[src/rtl/riscv_pkg.sv]
// Shared definitions for the load/store unit: access-size encodings, LSU FSM
// states, the bus request payload and the alignment legality check.
package riscv_pkg;

  localparam int unsigned XLEN   = 32;
  localparam int unsigned STRB_W = XLEN / 8;

  // data_size encodings
  localparam logic [1:0] SIZE_B   = 2'b00;
  localparam logic [1:0] SIZE_H   = 2'b01;
  localparam logic [1:0] SIZE_W   = 2'b10;
  localparam logic [1:0] SIZE_RSV = 2'b11;

  typedef enum logic [1:0] {
    LSU_IDLE = 2'b00,
    LSU_REQ  = 2'b01,
    LSU_WAIT = 2'b10,
    LSU_DONE = 2'b11
  } lsu_state_e;

  // Payload held stable on the bus for the whole request phase
  typedef struct packed {
    logic              we;
    logic [XLEN-1:0]   addr;
    logic [XLEN-1:0]   wdata;
    logic [STRB_W-1:0] wstrb;
  } bus_req_t;

  // Natural alignment: halves on even addresses, words on multiples of 4
  function automatic logic access_legal(input logic [1:0] size, input logic [1:0] addr_lo);
    logic ok;
    ok = 1'b0;
    case (size)
      SIZE_B:  ok = 1'b1;
      SIZE_H:  ok = ~addr_lo[0];
      SIZE_W:  ok = (addr_lo == 2'b00);
      default: ok = 1'b0;
    endcase
    return ok;
  endfunction

endpackage

[src/rtl/lsu_align.sv]
// Purely combinational lane steering for the LSU.
//   Store side: st_size_i/st_addr_lo_i/st_data_i -> st_wdata_o (replicated
//               lanes) and st_wstrb_o (byte enables).
//   Load side:  ld_size_i/ld_addr_lo_i/ld_zext_i/ld_rdata_i -> ld_data_o
//               (selected lane, sign- or zero-extended).
module lsu_align
  import riscv_pkg::*;
(
  input  logic [1:0]        st_size_i,
  input  logic [1:0]        st_addr_lo_i,
  input  logic [XLEN-1:0]   st_data_i,
  output logic [XLEN-1:0]   st_wdata_o,
  output logic [STRB_W-1:0] st_wstrb_o,
  input  logic [1:0]        ld_size_i,
  input  logic [1:0]        ld_addr_lo_i,
  input  logic              ld_zext_i,
  input  logic [XLEN-1:0]   ld_rdata_i,
  output logic [XLEN-1:0]   ld_data_o
);

  logic [7:0]  ld_byte;
  logic [15:0] ld_half;

  // Store steering: replication lets any lane pick up the data, strobes select it
  always_comb begin
    st_wdata_o = '0;
    st_wstrb_o = '0;
    case (st_size_i)
      SIZE_B: begin
        st_wdata_o = {4{st_data_i[7:0]}};
        st_wstrb_o = 4'b0001 << st_addr_lo_i;
      end
      SIZE_H: begin
        st_wdata_o = {2{st_data_i[15:0]}};
        st_wstrb_o = 4'b0011 << st_addr_lo_i;
      end
      SIZE_W: begin
        st_wdata_o = st_data_i;
        st_wstrb_o = 4'b1111;
      end
      default: begin
        st_wdata_o = '0;
        st_wstrb_o = '0;
      end
    endcase
  end

  assign ld_byte = ld_rdata_i[{ld_addr_lo_i, 3'b000} +: 8];
  assign ld_half = ld_rdata_i[{ld_addr_lo_i[1], 4'b0000} +: 16];

  // Load extraction and extension
  always_comb begin
    ld_data_o = '0;
    case (ld_size_i)
      SIZE_B:  ld_data_o = ld_zext_i ? {24'h000000, ld_byte} : {{24{ld_byte[7]}}, ld_byte};
      SIZE_H:  ld_data_o = ld_zext_i ? {16'h0000, ld_half} : {{16{ld_half[15]}}, ld_half};
      SIZE_W:  ld_data_o = ld_rdata_i;
      default: ld_data_o = '0;
    endcase
  end

endmodule

[src/rtl/load_store_unit.sv]
// Load/store unit: takes one core access at a time, runs a valid/ready request
// and a response phase on the data bus, and returns extended load data.
//   Core side: req_valid, mem_write, data_size, extension_type, addr,
//              store_data in; stall (combinational), load_data, load_valid,
//              err out.
//   Bus side:  bus_req_valid/bus_req_ready handshake with bus_we, bus_addr
//              (word aligned), bus_wdata, bus_wstrb; bus_rsp_valid/bus_rdata.
// An access stuck in REQ+WAIT for TIMEOUT_CYCLES cycles is aborted with err.
module load_store_unit
  import riscv_pkg::*;
#(
  parameter int unsigned TIMEOUT_CYCLES = 256
) (
  input  logic              clk,
  input  logic              rst_n,
  input  logic              req_valid,
  input  logic              mem_write,
  input  logic [1:0]        data_size,
  input  logic              extension_type,
  input  logic [XLEN-1:0]   addr,
  input  logic [XLEN-1:0]   store_data,
  output logic              stall,
  output logic [XLEN-1:0]   load_data,
  output logic              load_valid,
  output logic              err,
  output logic              bus_req_valid,
  input  logic              bus_req_ready,
  output logic              bus_we,
  output logic [XLEN-1:0]   bus_addr,
  output logic [XLEN-1:0]   bus_wdata,
  output logic [STRB_W-1:0] bus_wstrb,
  input  logic              bus_rsp_valid,
  input  logic [XLEN-1:0]   bus_rdata
);

  localparam int unsigned CNT_W = $clog2(TIMEOUT_CYCLES + 1);

  lsu_state_e        state_q, state_d;
  logic [CNT_W-1:0]  cnt_q, cnt_d;
  bus_req_t          req_q, req_d;
  logic [1:0]        size_q, size_d;
  logic [1:0]        addr_lo_q, addr_lo_d;
  logic              zext_q, zext_d;
  logic [XLEN-1:0]   load_data_q, load_data_d;
  logic              load_valid_q, load_valid_d;
  logic              err_q, err_d;

  logic [XLEN-1:0]   st_wdata_c;
  logic [STRB_W-1:0] st_wstrb_c;
  logic [XLEN-1:0]   ld_data_c;
  logic [CNT_W-1:0]  cnt_inc_c;
  logic              timeout_c;

  // Store side steers the incoming access; load side uses the latched one
  lsu_align u_align (
    .st_size_i    (data_size),
    .st_addr_lo_i (addr[1:0]),
    .st_data_i    (store_data),
    .st_wdata_o   (st_wdata_c),
    .st_wstrb_o   (st_wstrb_c),
    .ld_size_i    (size_q),
    .ld_addr_lo_i (addr_lo_q),
    .ld_zext_i    (zext_q),
    .ld_rdata_i   (bus_rdata),
    .ld_data_o    (ld_data_c)
  );

  // This cycle is the TIMEOUT_CYCLES-th one spent in REQ+WAIT
  assign cnt_inc_c = cnt_q + CNT_W'(1);
  assign timeout_c = (cnt_inc_c == CNT_W'(TIMEOUT_CYCLES));

  // State register
  always_ff @(posedge clk) begin
    if (!rst_n) begin
      state_q      <= LSU_IDLE;
      cnt_q        <= '0;
      req_q        <= '0;
      size_q       <= SIZE_B;
      addr_lo_q    <= 2'b00;
      zext_q       <= 1'b0;
      load_data_q  <= '0;
      load_valid_q <= 1'b0;
      err_q        <= 1'b0;
    end else begin
      state_q      <= state_d;
      cnt_q        <= cnt_d;
      req_q        <= req_d;
      size_q       <= size_d;
      addr_lo_q    <= addr_lo_d;
      zext_q       <= zext_d;
      load_data_q  <= load_data_d;
      load_valid_q <= load_valid_d;
      err_q        <= err_d;
    end
  end

  // Next-state logic; load_valid/err are set on entry to DONE so they pulse there
  always_comb begin
    state_d      = state_q;
    cnt_d        = cnt_q;
    req_d        = req_q;
    size_d       = size_q;
    addr_lo_d    = addr_lo_q;
    zext_d       = zext_q;
    load_data_d  = load_data_q;
    load_valid_d = 1'b0;
    err_d        = 1'b0;

    case (state_q)
      LSU_IDLE: begin
        if (req_valid) begin
          if (access_legal(data_size, addr[1:0])) begin
            state_d   = LSU_REQ;
            cnt_d     = '0;
            req_d.we    = mem_write;
            req_d.addr  = {addr[XLEN-1:2], 2'b00};
            req_d.wdata = mem_write ? st_wdata_c : '0;
            req_d.wstrb = mem_write ? st_wstrb_c : '0;
            size_d    = data_size;
            addr_lo_d = addr[1:0];
            zext_d    = extension_type;
          end else begin
            state_d = LSU_DONE;
            err_d   = 1'b1;
          end
        end
      end

      // Timeout beats a handshake on the last allowed cycle: no response could follow
      LSU_REQ: begin
        cnt_d = cnt_inc_c;
        if (timeout_c) begin
          state_d     = LSU_DONE;
          err_d       = 1'b1;
          load_data_d = '0;
        end else if (bus_req_ready) begin
          state_d = LSU_WAIT;
        end
      end

      // A response arriving on the expiry cycle still completes the access
      LSU_WAIT: begin
        cnt_d = cnt_inc_c;
        if (bus_rsp_valid) begin
          state_d = LSU_DONE;
          if (!req_q.we) begin
            load_valid_d = 1'b1;
            load_data_d  = ld_data_c;
          end
        end else if (timeout_c) begin
          state_d     = LSU_DONE;
          err_d       = 1'b1;
          load_data_d = '0;
        end
      end

      LSU_DONE: begin
        state_d = LSU_IDLE;
      end

      default: begin
        state_d = LSU_IDLE;
      end
    endcase
  end

  assign stall         = ((state_q == LSU_IDLE) && req_valid) ||
                         (state_q == LSU_REQ) || (state_q == LSU_WAIT);
  assign bus_req_valid = (state_q == LSU_REQ);
  assign bus_we        = req_q.we;
  assign bus_addr      = req_q.addr;
  assign bus_wdata     = req_q.wdata;
  assign bus_wstrb     = req_q.wstrb;
  assign load_data     = load_data_q;
  assign load_valid    = load_valid_q;
  assign err           = err_q;

endmodule
[config.mk]
export PLATFORM = asap7
export DESIGN_NAME = load_store_unit
export DESIGN_NICKNAME = d
export VERILOG_FILES = /design/src/rtl/riscv_pkg.sv /design/src/rtl/lsu_align.sv /design/src/rtl/load_store_unit.sv
export SDC_FILE = /design/constraint.sdc
export NUM_CORES = 1
export LEC_CHECK = 0
export ABC_AREA = 0
export BUFFER_PORTS_ARGS = -buffer_cell BUFx2_ASAP7_75t_R
export CAP_MARGIN = 20
export CORE_MARGIN = 1.5
export CORE_UTILIZATION = 50
export CORNER = BC
export CTS_CLUSTER_DIAMETER = 50
export DETAILED_ROUTE_END_ITERATION = 6
export MAX_ROUTING_LAYER = M5
export PLACE_DENSITY = 0.79
export SLEW_MARGIN = 20
export SYNTH_ARGS = -nofsm -noshare
export SYNTH_HDL_FRONTEND = slang
export SYNTH_SLANG_ARGS = --single-unit
[constraint.sdc]
# times in ps, capacitances in fF
create_clock -name clk -period 210 [get_ports clk]
set_clock_uncertainty 5 [all_clocks]
set_input_delay 10.5 -clock clk [delete_from_list [all_inputs] [get_ports clk]]
set_output_delay 10.5 -clock clk [all_outputs]
set_load 5 [all_outputs]
=== Yosys cells after proc, flatten, opt, wreduce, memory -nomap -nowiden ===
Index checks and enable logic that the tools add are counted.
W data, S select, Z words.

* $add $sub $neg: 1
* Equal/unequal tests: 13
* Shifts and indexed selects: 4
* Muxes and demuxes: 30
* Bitwise logic cells: 1
* Reductions and logical operators: 15

{| class="wikitable"
|+ Operator list
! kind !! count
|-
| $mux W32 || 6
|-
| $pmux W32 S3 || 2
|-
| $pmux W32 S2 || 1
|-
| $shiftx A32 B6 Y16 || 1
|-
| $shiftx A32 B6 Y8 || 1
|-
| $mux W9 || 2
|-
| $pmux W9 S2 || 1
|-
| $mux W2 || 6
|-
| $pmux W4 S3 || 1
|-
| $reduce_and A3 Y1 || 4
|-
| $add A9 B1 Y9 const B || 1
|-
| $eq A9 B9 Y1 const B || 1
|-
| $eq A2 B2 Y1 const B || 4
|-
| $logic_not A2 Y1 || 4
|-
| $pmux W2 S4 || 1
|-
| $mux W1 || 7
|-
| $eq A2 B1 Y1 const B || 3
|-
| $ne A3 B3 Y1 const B || 2
|-
| $pmux W1 S3 || 2
|-
| $mux W4 || 1
|-
| $ne A2 B2 Y1 const B || 2
|-
| $reduce_bool A2 Y1 || 2
|-
| $shl A1 B2 Y4 const A || 1
|-
| $shl A2 B2 Y4 const A || 1
|-
| other kinds (6) || 7
|}

* Flip-flop bits (word level): 117
* Input bits: 105

=== Logic depth before layout (Yosys ltp) ===
Gate-level depths: netlist of run 1.

* Depth after elaboration: 7
* Mapped depth: 8
* Mapped depth without buffers: 5

=== Cells and area by module ===
Synthesis of run 1 repeated with hierarchy kept, for this count alone.

* Cells, all modules: 726
* Area, all modules: 89.638 um2

{| class="wikitable"
|+ By module, submodules not included
! module !! instances !! cells an instance !! area an instance (um2)
|-
| load_store_unit || 1 || 556 || 72.040
|-
| lsu_align || 1 || 170 || 17.598
|}

=== Worst setup path after synthesis of run 1 ===
Ideal clock, no wire load.

* Path kind: reg2reg
* Start: reg cnt_q[0]
* End: reg load_data_q[22], in the netlist load_data[22]
* Setup time: 11.5 ps
* Arrival time: 180.5 ps
* Required time: 193.5 ps
* Path slack: 13.0 ps
* Stages on the path, launching flop included: 8
* Path buffers: 2
* Period minus slack after synthesis: 197.0 ps
* Path through: DFFHQNx1 > OR4x2 > NOR3x2 > OA21x2 > OR3x1 > BUFx6f > BUFx12f > OAI22x1

* Longest elaborated chain between the ends: 5

{| class="wikitable"
|+ RTL lines
! item !! line !! text
|-
| start: declaration || load_store_unit.sv:39 || <nowiki>logic [CNT_W-1:0] cnt_q, cnt_d;</nowiki>
|-
| start signal: assignment || load_store_unit.sv:86 || <nowiki>cnt_q <= cnt_d;</nowiki>
|-
| $add A9 B1 Y9 (*) || load_store_unit.sv:69 || <nowiki>assign cnt_inc_c = cnt_q + CNT_W'(1);</nowiki>
|-
| $eq A9 B9 Y1 (*) || load_store_unit.sv:70 || <nowiki>assign timeout_c = (cnt_inc_c == CNT_W'(TIMEOUT_CYCLES));</nowiki>
|-
| $mux W32 (*) || - ||
|-
| $mux W32 || - ||
|-
| $pmux W32 S2 (*) || - ||
|-
| end signal: assignment || load_store_unit.sv:91 || <nowiki>load_data_q <= load_data_d;</nowiki>
|-
| end: declaration || load_store_unit.sv:44 || <nowiki>logic [XLEN-1:0] load_data_q, load_data_d;</nowiki>
|}

Every way passes the cells marked *; elsewhere a longest branch is shown, timed or not.
A chain may end at the register's enable or synchronous reset.

=== Worst setup path after layout of run 1 ===
* Start: reg state_q[1]
* End: reg req_q, in the netlist bus_wdata[3]

* Longest elaborated chain between the ends: 2

{| class="wikitable"
|+ RTL lines
! item !! line !! text
|-
| start: declaration || load_store_unit.sv:38 || <nowiki>lsu_state_e state_q, state_d;</nowiki>
|-
| start signal: assignment || load_store_unit.sv:85 || <nowiki>state_q <= state_d;</nowiki>
|-
| $logic_not A2 Y1 || load_store_unit.sv:109 || <nowiki>case (state_q)</nowiki>
|-
| $reduce_and A3 Y1 (no source line) || - ||
|-
| end signal: assignment || load_store_unit.sv:87 || <nowiki>req_q <= req_d;</nowiki>
|-
| end: declaration || load_store_unit.sv:40 || <nowiki>bus_req_t req_q, req_d;</nowiki>
|}

Every way passes these cells.

==> run_results.csv, run 1 <==
group,metric,value,unit
status,status,"completed",
synth,synth_cells,668,
global_routing,grtUsageTotal,16.20,%
synth,syn_area_per_cell,0.1248,µm²
timing,fmax,4860,MHz
run,drv_cap,0,
global_routing,grt_first_pass_wirelength,3.987,mm
timing,drv_slew,0,
routing,drt-wirelength-per-cell,2.301,µm
clock_tree,clk_pin_slew,11,ps
global_routing,grt_pass1_vias,8023,
critical_path,arrival,255,ps
routing,num_vias,8898,
critical_path,path_cells,"NAND2x1 -> AO211x2 -> BUFx6f -> BUFx3 -> AO32x1 -> BUFx2",
power_and_ir_drop,cellPowerDensity,23590,mW/mm²
clock_tree,root_buffer,"BUFx4",
power_and_ir_drop,finalPower,0.002944,W
critical_path,path_max_fanout,69,
floorplanning,die_w,15.91,µm
layout,final_layout_size_suffix_gt1_share,57.69,%
placement,gp_congestion,0.6345,
critical_path,r2r-end,"bus_wdata[3]$_SDFFE_PN0P_",
routing,dr.max_layer_used,"M5",
critical_path,max_stage_delay,42,ps
power_and_ir_drop,power.leakage,81.93,nW
global_routing,grt_overflow_total,0,
clock_tree,cts_setup_buffers,0,
layout,diodes,0,
floorplanning,boundaryPins,210,
routing,antenna_left,0,
power_and_ir_drop,clkPwrFrac,36.3,%
critical_path,critPathLaunchType,"flip-flop",
layout,final_cells,1245,
routing,wl_m3,1.426,mm
routing,wl_m4,388,µm
synth,ys_types,37,
synth,ys.flop_type,"DFFHQNx1",
clock_tree,cts_buffers,17,
timing,setup_tns,0,ps
floorplanning,start_util,51.10,%
floorplanning,design.core.area,163.1,µm²
worst_hold_path,hold_path_depth,4,
power_and_ir_drop,pwr-share-seq,33.8,%
timing,max_slew.worst_pin.slew,86.37,ps
timing,slew_headroom,73.01,%
routing,totalWireLength,2.865,mm
critical_path,slowest_stage,"DFFHQNx1",
floorplanning,dieArea,253.1,µm²
routing,wl_m2,863,µm
power_and_ir_drop,ir_drop,10.04,mV
global_routing,grt_max_degree,70,
clock_tree,cts_max_path_buffers,2,
power_and_ir_drop,intPower,0.002081,W
layout,area_delta_synth_final,49.74,%
clock_tree,cts_tree,"done",
floorplanning,die_height,15.91,µm
routing,drt_pass1_iterations,4,
critical_path,rr_startpoint,"state_q[1]$_SDFFE_PN0P_",
routing,drc_errors,0,
routing,vias_per_cell,7.147,
worst_hold_path,holdPathEnd,"size_q[0]$_SDFFE_PN0P_",
power_and_ir_drop,share_comb_of_total_power,29.9,%
critical_path,r2r_cells,6,
power_and_ir_drop,switchingPower,0.0008628,W
layout,layout.nets,1245,
synth,synth-async-reset-ratio,0,%
timing,grt_setup_unrepaired,"false",
worst_hold_path,hold_path_class,"primary input to flip-flop",
synth,yosys_warnings,1,
critical_path,crit_path_end_kind,"flip-flop",
clock_tree,htree_levels,4,
timing,finalSetupViolations,0,
synth,ys_seq_area_share,40.94,%
worst_hold_path,hold_start,"data_size[0]",
placement,place_hpwl,1.666,mm
clock_tree,clk_latency,61,ps
timing,period_minus_slack,205.7,ps
power_and_ir_drop,switching_share,29.31,%
synth,syn_area,83.34,µm²
critical_path,worstPathRequired,259,ps
floorplanning,rows,47,
critical_path,reg2reg_slack,4,ps
routing,drt-initial-drc-count,315,
synth,ys_ff_latch,117,
critical_path,crit_type,"flip-flop to flip-flop",
timing,final_hold_viol_count,0,
placement,dp_cells,941,
clock_tree,cts_sinks,117,
placement,port_buffers,207,
timing,fin_crit_sh,97.98,%
==> worst max-delay path: cells and delay by family (launching register included) <==
kind	cells	cell delay, ps
AOI/OAI and AO/OA	2	44
and+or+nand+nor	1	18
DFF	1	42
buffers and inverters	3	77
==> flip-flops by register name (all words and copies together) (netlist names) <==
signal and flops:
addr_lo_q 2, bus_addr 30, bus_wdata 32, bus_we 1, bus_wstrb 4, cnt_q 9, err 1, load_data 32
load_valid 1, size_q 2, state_q 2, zext_q 1
==> layout by cell type, fill, tap and decap left out, drive strengths merged <==
cell and n:
AO211 1, OR4 3, AND3 27, AND2 35
AOI211 2, AND4 7, OAI22 16, OR2 40
AO21 76, DFFHQN 117, NOR3 3, AO22 12
XOR2 3, INV 123, AOI21 2, TIELO 2
AO32 52, NAND2 30, XNOR2 1, BUF 528
OA21 8, AOI22 1, OA211 36, NOR2 3
OR5 1, AO221 11, OR3 10, OAI21 1
==> power by group through the flow <==
stage / Sequential [W] / Clock (W) / Combinational [W]
after floorplan: 0.00101 / 0 / 0.000582
after global placement: 0.00102 / 0 / 0.000730
after detailed placement: 0.00102 / 0 / 0.000740
after CTS: 0.000992 / 0.00106 / 0.000823
after global routing: 0.000997 / 0.00109 / 0.000907
final: 0.000994 / 0.00107 / 0.000881
==> final cells by class <==
type	instances	area [µm²]
Tie cell	2	0.08748
Clock buffer	26	5.249
Fill cell	657	38.30
Multi-Input combinational cell	381	39.72
Timing Repair Buffer	502	37.25
Tap cell	94	2.741
Sequential cell	117	34.12
Clock inverter	4	0.3208
Inverter	119	5.307
==> logic make-up after synthesis <==
group | synth area share (%)
other cells | 0.05248
buf+inv | 11.35
simple gates | 17.70
xor+xnor | 0.7698
compound gates | 29.18
flops | 40.94
==> synth_stat cells, types with 2 or more instances <==
cell	n	area [µm²]
BUFx6f	3	0.4374
OR2x2	40	3.499
OR3x1	10	0.8748
XOR2x2	3	0.4811
AOI21x1	2	0.2333
OA21x2	8	0.8165
OR4x1	2	0.2041
INVx4	2	0.1750
NAND2x1	29	2.537
AO22x1	12	1.575
OAI22x1	16	2.333
AND4x1	7	0.7144
NOR3x2	2	0.5832
AND3x1	26	2.274
BUFx3	7	0.6124
AO32x1	52	6.065
DFFHQNx1	117	34.12
AND2x2	35	3.062
AO221x1	11	1.604
INVx1	116	5.074
OA211x2	36	4.199
NOR2x1	3	0.2624
AOI211x1	2	0.3499
AO21x1	76	6.648
BUFx2	39	2.843
==> timing repair <==
| item | in CTS | in global routing |
|---|---|---|
| hold buffers | 196 | 78 |
| hold endpoints to repair | 109 | 46 |
| resized for setup | 0 | 2 |
| endpoints found under the setup margin | 0 | 1 |
==> metrics by stage <==
stage | utilization [%] | setup WS, ps | hold slack, ps | area (µm²)
final | 76.52 | 4.251 | 2.558 | 124.8
after global routing | 76.52 | 0.2406 | 0.3685 | 124.8
after CTS | 72.96 | 3.266 | -19.50 | 119.0
after detailed placement | 60.78 | 7.831 | 22.58 | 99.13
after global placement | 60.78 | 9.794 | 22.45 | 99.13
after floorplan | - | 13.01 | 8.123 | 83.38
==> per-layer routing <==
metal  track usage, %  vias up
M4              5.049      175
M7                  -        -
M5              5.329        0
M3              26.05      967
M2              24.19     4498
M1                  -     3258
M6                  -        0
==> worst max-delay path by stage <==
| stage | slack (ps) | depth (start not counted) | endpoint | from |
|---|---|---|---|---|
| finish | 4 | 6 | bus_wdata[3]$_SDFFE_PN0P_ | state_q[1]$_SDFFE_PN0P_ |
| global route | 0.2 | 6 | load_data[15]$_SDFFE_PN0P_ | cnt_q[1]$_SDFFE_PN0P_ |
| CTS | 3 | 4 | stall | state_q[1]$_SDFFE_PN0P_ |
| detailed placement | 8 | 6 | cnt_q[3]$_SDFFE_PN0P_ | state_q[1]$_SDFFE_PN0P_ |
| global placement | 10 | 6 | cnt_q[3]$_SDFFE_PN0P_ | state_q[1]$_SDFFE_PN0P_ |
| floorplan | 13 | 7 | load_data[22]$_SDFFE_PN0P_ | cnt_q[0]$_SDFFE_PN0P_ |
Note: power is estimated with default switching activity, not from simulation.
==> run 2, diff against run 1 <==
==> constraint.sdc (replaced) <==
# times in ps, capacitances in fF
create_clock -name clk -period 210 [get_ports clk]
set_clock_uncertainty 5 [all_clocks]
set_input_delay 21 -clock clk [delete_from_list [all_inputs] [get_ports clk]]
set_output_delay 21 -clock clk [all_outputs]
set_load 5 [all_outputs]
==> run 2 against run 1 <==
Against the previous run:
- setup slack lost 2.3 ps
- via count fell by 8.8%
- critical endpoint is now load_data[24]$_SDFFE_PN0P_
- sequential share of layout area rose by 1.3 points
- sequential cell count stayed put
- sequential power is essentially flat
- combinational power decreased by 4.3%
- critical path depth grew 1
- total power up 9.0%
- maximum frequency decreased by 1.1%
- utilization shrank 3.5 points
- global-route usage shrank 0.68 points
- clock-buffer cell count rose by 3
==> run_results.csv, run 2 (synthesis results as in run 1) <==
group,metric,value,unit
routing,antenna_left,0,
routing,totalWireLength,2.535,mm
critical_path,crit_path_end_kind,"flip-flop",
placement,port_buffers,207,
worst_hold_path,hold_start,"req_valid",
run,drv_cap,0,
routing,drt_pass1_iterations,4,
timing,grt_setup_unrepaired,"true",
layout,layout.nets,1139,
clock_tree,clk_pin_slew,11,ps
global_routing,grt_max_degree,51,
floorplanning,dieArea,253.1,µm²
timing,final_hold_viol_count,0,
floorplanning,die_height,15.91,µm
worst_hold_path,hold_path_class,"primary input to flip-flop",
routing,vias_per_cell,7.110,
timing,drv_slew,0,
layout,regArea,34.13,µm²
power_and_ir_drop,cellPowerDensity,26950,mW/mm²
placement,gp_congestion,0.6551,
worst_hold_path,hold_path_depth,5,
critical_path,arrival,251,ps
critical_path,crit_type,"flip-flop to flip-flop",
global_routing,grt_overflow_total,0,
routing,drt-initial-drc-count,217,
layout,diodes,0,
critical_path,worstPathRequired,253,ps
timing,setup_slack,1.911,ps
placement,place_hpwl,1.681,mm
power_and_ir_drop,finalPower,0.003209,W
layout,area_delta_synth_final,42.92,%
floorplanning,die_w,15.91,µm
routing,drc_errors,0,
clock_tree,cts_buffers,17,
worst_hold_path,holdPathEnd,"state_q[1]$_SDFFE_PN0P_",
critical_path,r2r_cells,7,
critical_path,reg2reg_slack,2,ps
critical_path,path_max_fanout,16,
floorplanning,start_util,51.10,%
power_and_ir_drop,ir_drop,8.460,mV
timing,fin_crit_sh,99.09,%
layout,nFillCells,693,
placement,pre_cts_slack,6.468,ps
timing,max_slew.worst_pin.slew,82.12,ps
clock_tree,cts_sinks,117,
floorplanning,rows,47,
status,status,"completed",
layout,final_cell_mix,"370 x BUFx2, 116 x INVx1, 116 x DFFHQNx1",
timing,period_minus_slack,208.1,ps
clock_tree,htree_levels,4,
floorplanning,boundaryPins,210,
clock_tree,cts_tree,"done",
clock_tree,clk_latency,62,ps
critical_path,r2r-end,"load_data[24]$_SDFFE_PN0P_",
floorplanning,design.core.area,163.1,µm²
critical_path,rr_startpoint,"state_q[1]$_SDFFE_PN0P_",
global_routing,grtUsageTotal,15.52,%
power_and_ir_drop,power.leakage,78.88,nW
timing,slew_headroom,74.34,%
timing,fmax,4806,MHz
clock_tree,cts_max_path_buffers,2,
routing,num_vias,8113,
layout,final_layout_size_suffix_gt1_share,53.58,%
layout,multi_input_area,39.72,µm²
global_routing,grt_pass1_vias,7687,
critical_path,critPathLaunchType,"flip-flop",
timing,finalSetupViolations,0,
routing,drt-wirelength-per-cell,2.222,µm
clock_tree,root_buffer,"BUFx4",
global_routing,grt_first_pass_wirelength,3.840,mm
layout,final_common_cell,"BUFx2",
==> run 2: changes by cell type in the layout (fill, tap and decap cells not counted), sizes merged <==
| cell | before | now |
|---|---|---|
| BUF | 528 | 425 |
| INV | 123 | 122 |
==> run 2: power breakdown <==
group	internal [W]	switching [W]
clock	0.000987	0.000388
sequential	0.000959	0.0000326
combinational	0.000398	0.000444
total	0.00234	0.000864
==> run 2: routing by layer <==
layer / up-vias / global-route usage (%) / wire, µm
M1: 3048 / - / -
M2: 4171 / 24.71 / 824
M3: 759 / 23.72 / 1198
M4: 135 / 5.065 / 358
M5: 0 / 4.806 / 153
M6: 0 / - / 0
M7: - / - / 0
==> run 2: how the worst max path moves through the flow <==
stage,startpoint,to,slack (ps),cells past startpoint
after floorplan,cnt_q[0]$_SDFFE_PN0P_,load_data[22]$_SDFFE_PN0P_,13,7
after global placement,state_q[0]$_SDFFE_PN0P_,bus_wdata[12]$_SDFFE_PN0P_,10,5
after detailed placement,state_q[0]$_SDFFE_PN0P_,bus_wdata[12]$_SDFFE_PN0P_,6,5
after CTS,state_q[0]$_SDFFE_PN0P_,stall,0.7,4
after global routing,state_q[1]$_SDFFE_PN0P_,cnt_q[3]$_SDFFE_PN0P_,-0.9,7
final,state_q[1]$_SDFFE_PN0P_,load_data[24]$_SDFFE_PN0P_,2,7
==> run 2: what timing repair did <==
action	in CTS	in global routing
setup buffers	3	2
endpoints found under the setup margin	1	20
hold buffers	162	0
pin swaps	0	2
gates resized for setup	2	4
endpoints found under the hold margin	102	0
==> run 2: layout make-up <==
type	instances	share of cell area (%)
clock buffers	29	6.011
clock inverters	3	0.2081
inverters	119	4.456
multi-input cells	381	33.35
flip-flops and latches	117	28.66
well taps	94	2.301
tie cells	2	0.07345
repair buffers	396	24.95
==> run 2: stage by stage <==
step                      hold slack [ps]  cells  setup TNS, ps  instance area [µm²]  utilization [%]
final                               1.316   1141              0                119.1            73.03
after global routing               0.1138   1141         -1.691                119.1            73.03
after CTS                          0.5154   1139              0                118.8            72.83
after detailed placement            30.42    942              0                99.28            60.87
after global placement              30.17    942              0                99.28            60.87
after floorplan                     18.62    669              0                83.38                -
==> run 2: worst max-delay path, cell delays in order, from the launching register on <==
cell	delay (ps)
DFFHQNx1	42
BUFx6f	18
INVx4	6
OA211x2	27
OA21x2	22
OR3x1	24
BUFx6f	17
OAI22x1	17
==> run 3, diff against run 2 <==
--- a/config.mk
+++ b/config.mk
@@ -15,6 +15,7 @@
 export DETAILED_ROUTE_END_ITERATION = 6
 export MAX_ROUTING_LAYER = M5
 export PLACE_DENSITY = 0.79
+export REMOVE_ABC_BUFFERS = 1
 export SLEW_MARGIN = 20
 export SYNTH_ARGS = -nofsm -noshare
 export SYNTH_HDL_FRONTEND = slang
==> run 3 against run 2 <==
Against the previous run:
- first-iteration DRC count rose by 13%
- die area did not move
- clock power fell by 12%
- worst hold slack improved by 1.1 ps
- clock-buffer cell count fell by 2
- non-clock buffer count rose by 8
- sequential cell count did not move
==> run_results.csv, run 3 (synthesis results as in run 1) <==
group,metric,value,unit
status,status,"completed",
placement,gp_congestion,0.6129,
clock_tree,htree_levels,4,
critical_path,path_max_fanout,37,
layout,layout.nets,1147,
critical_path,reg2reg_slack,3,ps
placement,dp_cells,944,
floorplanning,start_util,51.10,%
power_and_ir_drop,clkPwrFrac,39.6,%
floorplanning,rows,47,
clock_tree,cts_sinks,117,
layout,area_delta_synth_final,42.41,%
placement,port_buffers,207,
layout,fin_area,118.7,µm²
global_routing,m4_usage,6.059,%
routing,drc_errors,0,
floorplanning,design.core.area,163.1,µm²
routing,drt-initial-drc-count,246,
timing,slew_headroom,73.67,%
timing,period_minus_slack,206.9,ps
power_and_ir_drop,cellPowerDensity,25680,mW/mm²
critical_path,crit_path_end_kind,"flip-flop",
power_and_ir_drop,share_comb_of_total_power,27.8,%
global_routing,grt_first_pass_wirelength,3.752,mm
layout,final_cell_mix,"375 x BUFx2, 116 x INVx1, 116 x DFFHQNx1",
clock_tree,cts_max_path_buffers,2,
critical_path,worstPathRequired,262,ps
timing,fin_crit_sh,98.51,%
power_and_ir_drop,ir_drop,9.376,mV
timing,drv_slew,0,
critical_path,path_cells,"BUFx3 -> NAND2x1 -> AO211x2 -> INVx2 -> AND3x4 -> AO32x1 -> BUFx2",
timing,final_hold_viol_count,0,
critical_path,max_stage_delay,49,ps
layout,final_common_cell,"BUFx2",
layout,final_cells,1149,
routing,antenna_left,0,
timing,holdWs,2.396,ps
layout,final_layout_size_suffix_gt1_share,53.93,%
timing,finalSetupViolations,0,
floorplanning,die_height,15.91,µm
power_and_ir_drop,pwr-share-seq,32.5,%
placement,placed_area,99.45,µm²
global_routing,grt.m2_usage,24.13,%
power_and_ir_drop,switchingPower,0.0008650,W
clock_tree,cts_tree,"done",
power_and_ir_drop,switching_share,28.38,%
floorplanning,dieArea,253.1,µm²
routing,num_vias,8127,
routing,drt_pass1_iterations,4,
clock_tree,cts_buffers,17,
placement,place_hpwl,1.613,mm
global_routing,grtUsageTotal,15.10,%
layout,diodes,0,
critical_path,arrival,258,ps
timing,max_slew.worst_pin.slew,84.27,ps
power_and_ir_drop,power.leakage,78.41,nW
run,drv_cap,0,
critical_path,crit_type,"flip-flop to flip-flop",
global_routing,top_usage_layer,"M2",
clock_tree,clk_pin_slew,11,ps
global_routing,grt_pass1_vias,7634,
clock_tree,clk_latency,61,ps
clock_tree,root_buffer,"BUFx4",
global_routing,grt_max_degree,57,
timing,fmax,4834,MHz
floorplanning,die_w,15.91,µm
global_routing,grt_overflow_total,0,
worst_hold_path,hold_path_class,"primary input to flip-flop",
power_and_ir_drop,finalPower,0.003048,W
global_routing,grt_util_m3,22.97,%
floorplanning,boundaryPins,210,
routing,vias_per_cell,7.073,
critical_path,critPathLaunchType,"flip-flop",
critical_path,slowest_stage,"DFFHQNx2",
routing,drt-wirelength-per-cell,2.142,µm
routing,totalWireLength,2.461,mm
timing,grt_setup_unrepaired,"true",
power_and_ir_drop,intPower,0.002183,W
-- run 3: changes by cell type in the layout (fill, tap and decap cells not counted), sizes merged --
cell | before | now
INV | 122 | 124
BUF | 425 | 431
-- run 3: through the flow --
| stage | worst slack (ps) | util [%] | setup TNS [ps] |
|---|---|---|---|
| 2_1_floorplan | -110.3 | - | -6925 |
| 3_3_place_gp | 12.38 | 60.98 | 0 |
| 3_5_place_dp | 9.503 | 60.98 | 0 |
| 4_1_cts | 0.5881 | 72.49 | 0 |
| 5_1_grt | -1.321 | 72.77 | -1.524 |
| 6_report | 3.137 | 72.77 | 0 |
-- run 3: metal layers --
layer  part of all wire [%]  wire length [µm]
M7                        0                 0
M6                        0                 0
M5                      5.0               122
M4                       16               395
M3                       46              1136
M2                       33               807
-- run 3: cell type report --
type	count	area [µm²]
clock inverter	5	0.4520
tie	2	0.08748
fill	680	44.41
sequential	117	34.13
inverter	119	5.307
clock buffer	27	6.007
timing repair buffer	404	30.18
tap	94	2.741
multi-input combinational	381	39.77
-- run 3: repair_timing --
item,CTS,global route
pin swaps,0,2
resized for setup,2,2
hold endpoints to repair,101,4
setup buffers,3,1
hold buffers,165,4
endpoints found under the setup margin,2,18
-- run 3: critical path: cells and delay by family (launching register included) --
kind                   cells  cell delay (ps)
AO/OA/AOI/OAI              2               56
flip-flops                 1               49
AND/OR/NAND/NOR            2               43
buffers and inverters      3               42
-- run 3: worst paths after layout --
kind,start,to,depth (start not counted)
worst min-delay path,mem_write,bus_wdata[26]$_SDFFE_PN0P_,3
worst max-delay path,state_q[0]$_SDFFE_PN0P_,bus_wdata[3]$_SDFFE_PN0P_,7
worst min register to register,load_data[27]$_SDFFE_PN0P_,load_data[27]$_SDFFE_PN0P_,1
worst max register to register,state_q[0]$_SDFFE_PN0P_,bus_wdata[3]$_SDFFE_PN0P_,7
-- run 3: power by group through the flow --
stage               Sequential, W  Clock (W)  Combinational (W)
detailed placement        0.00102          0           0.000747
global route             0.000994    0.00124           0.000876
finish                   0.000992    0.00121           0.000848
global placement          0.00102          0           0.000737
CTS                      0.000992    0.00121           0.000829
floorplan                 0.00103          0           0.000516
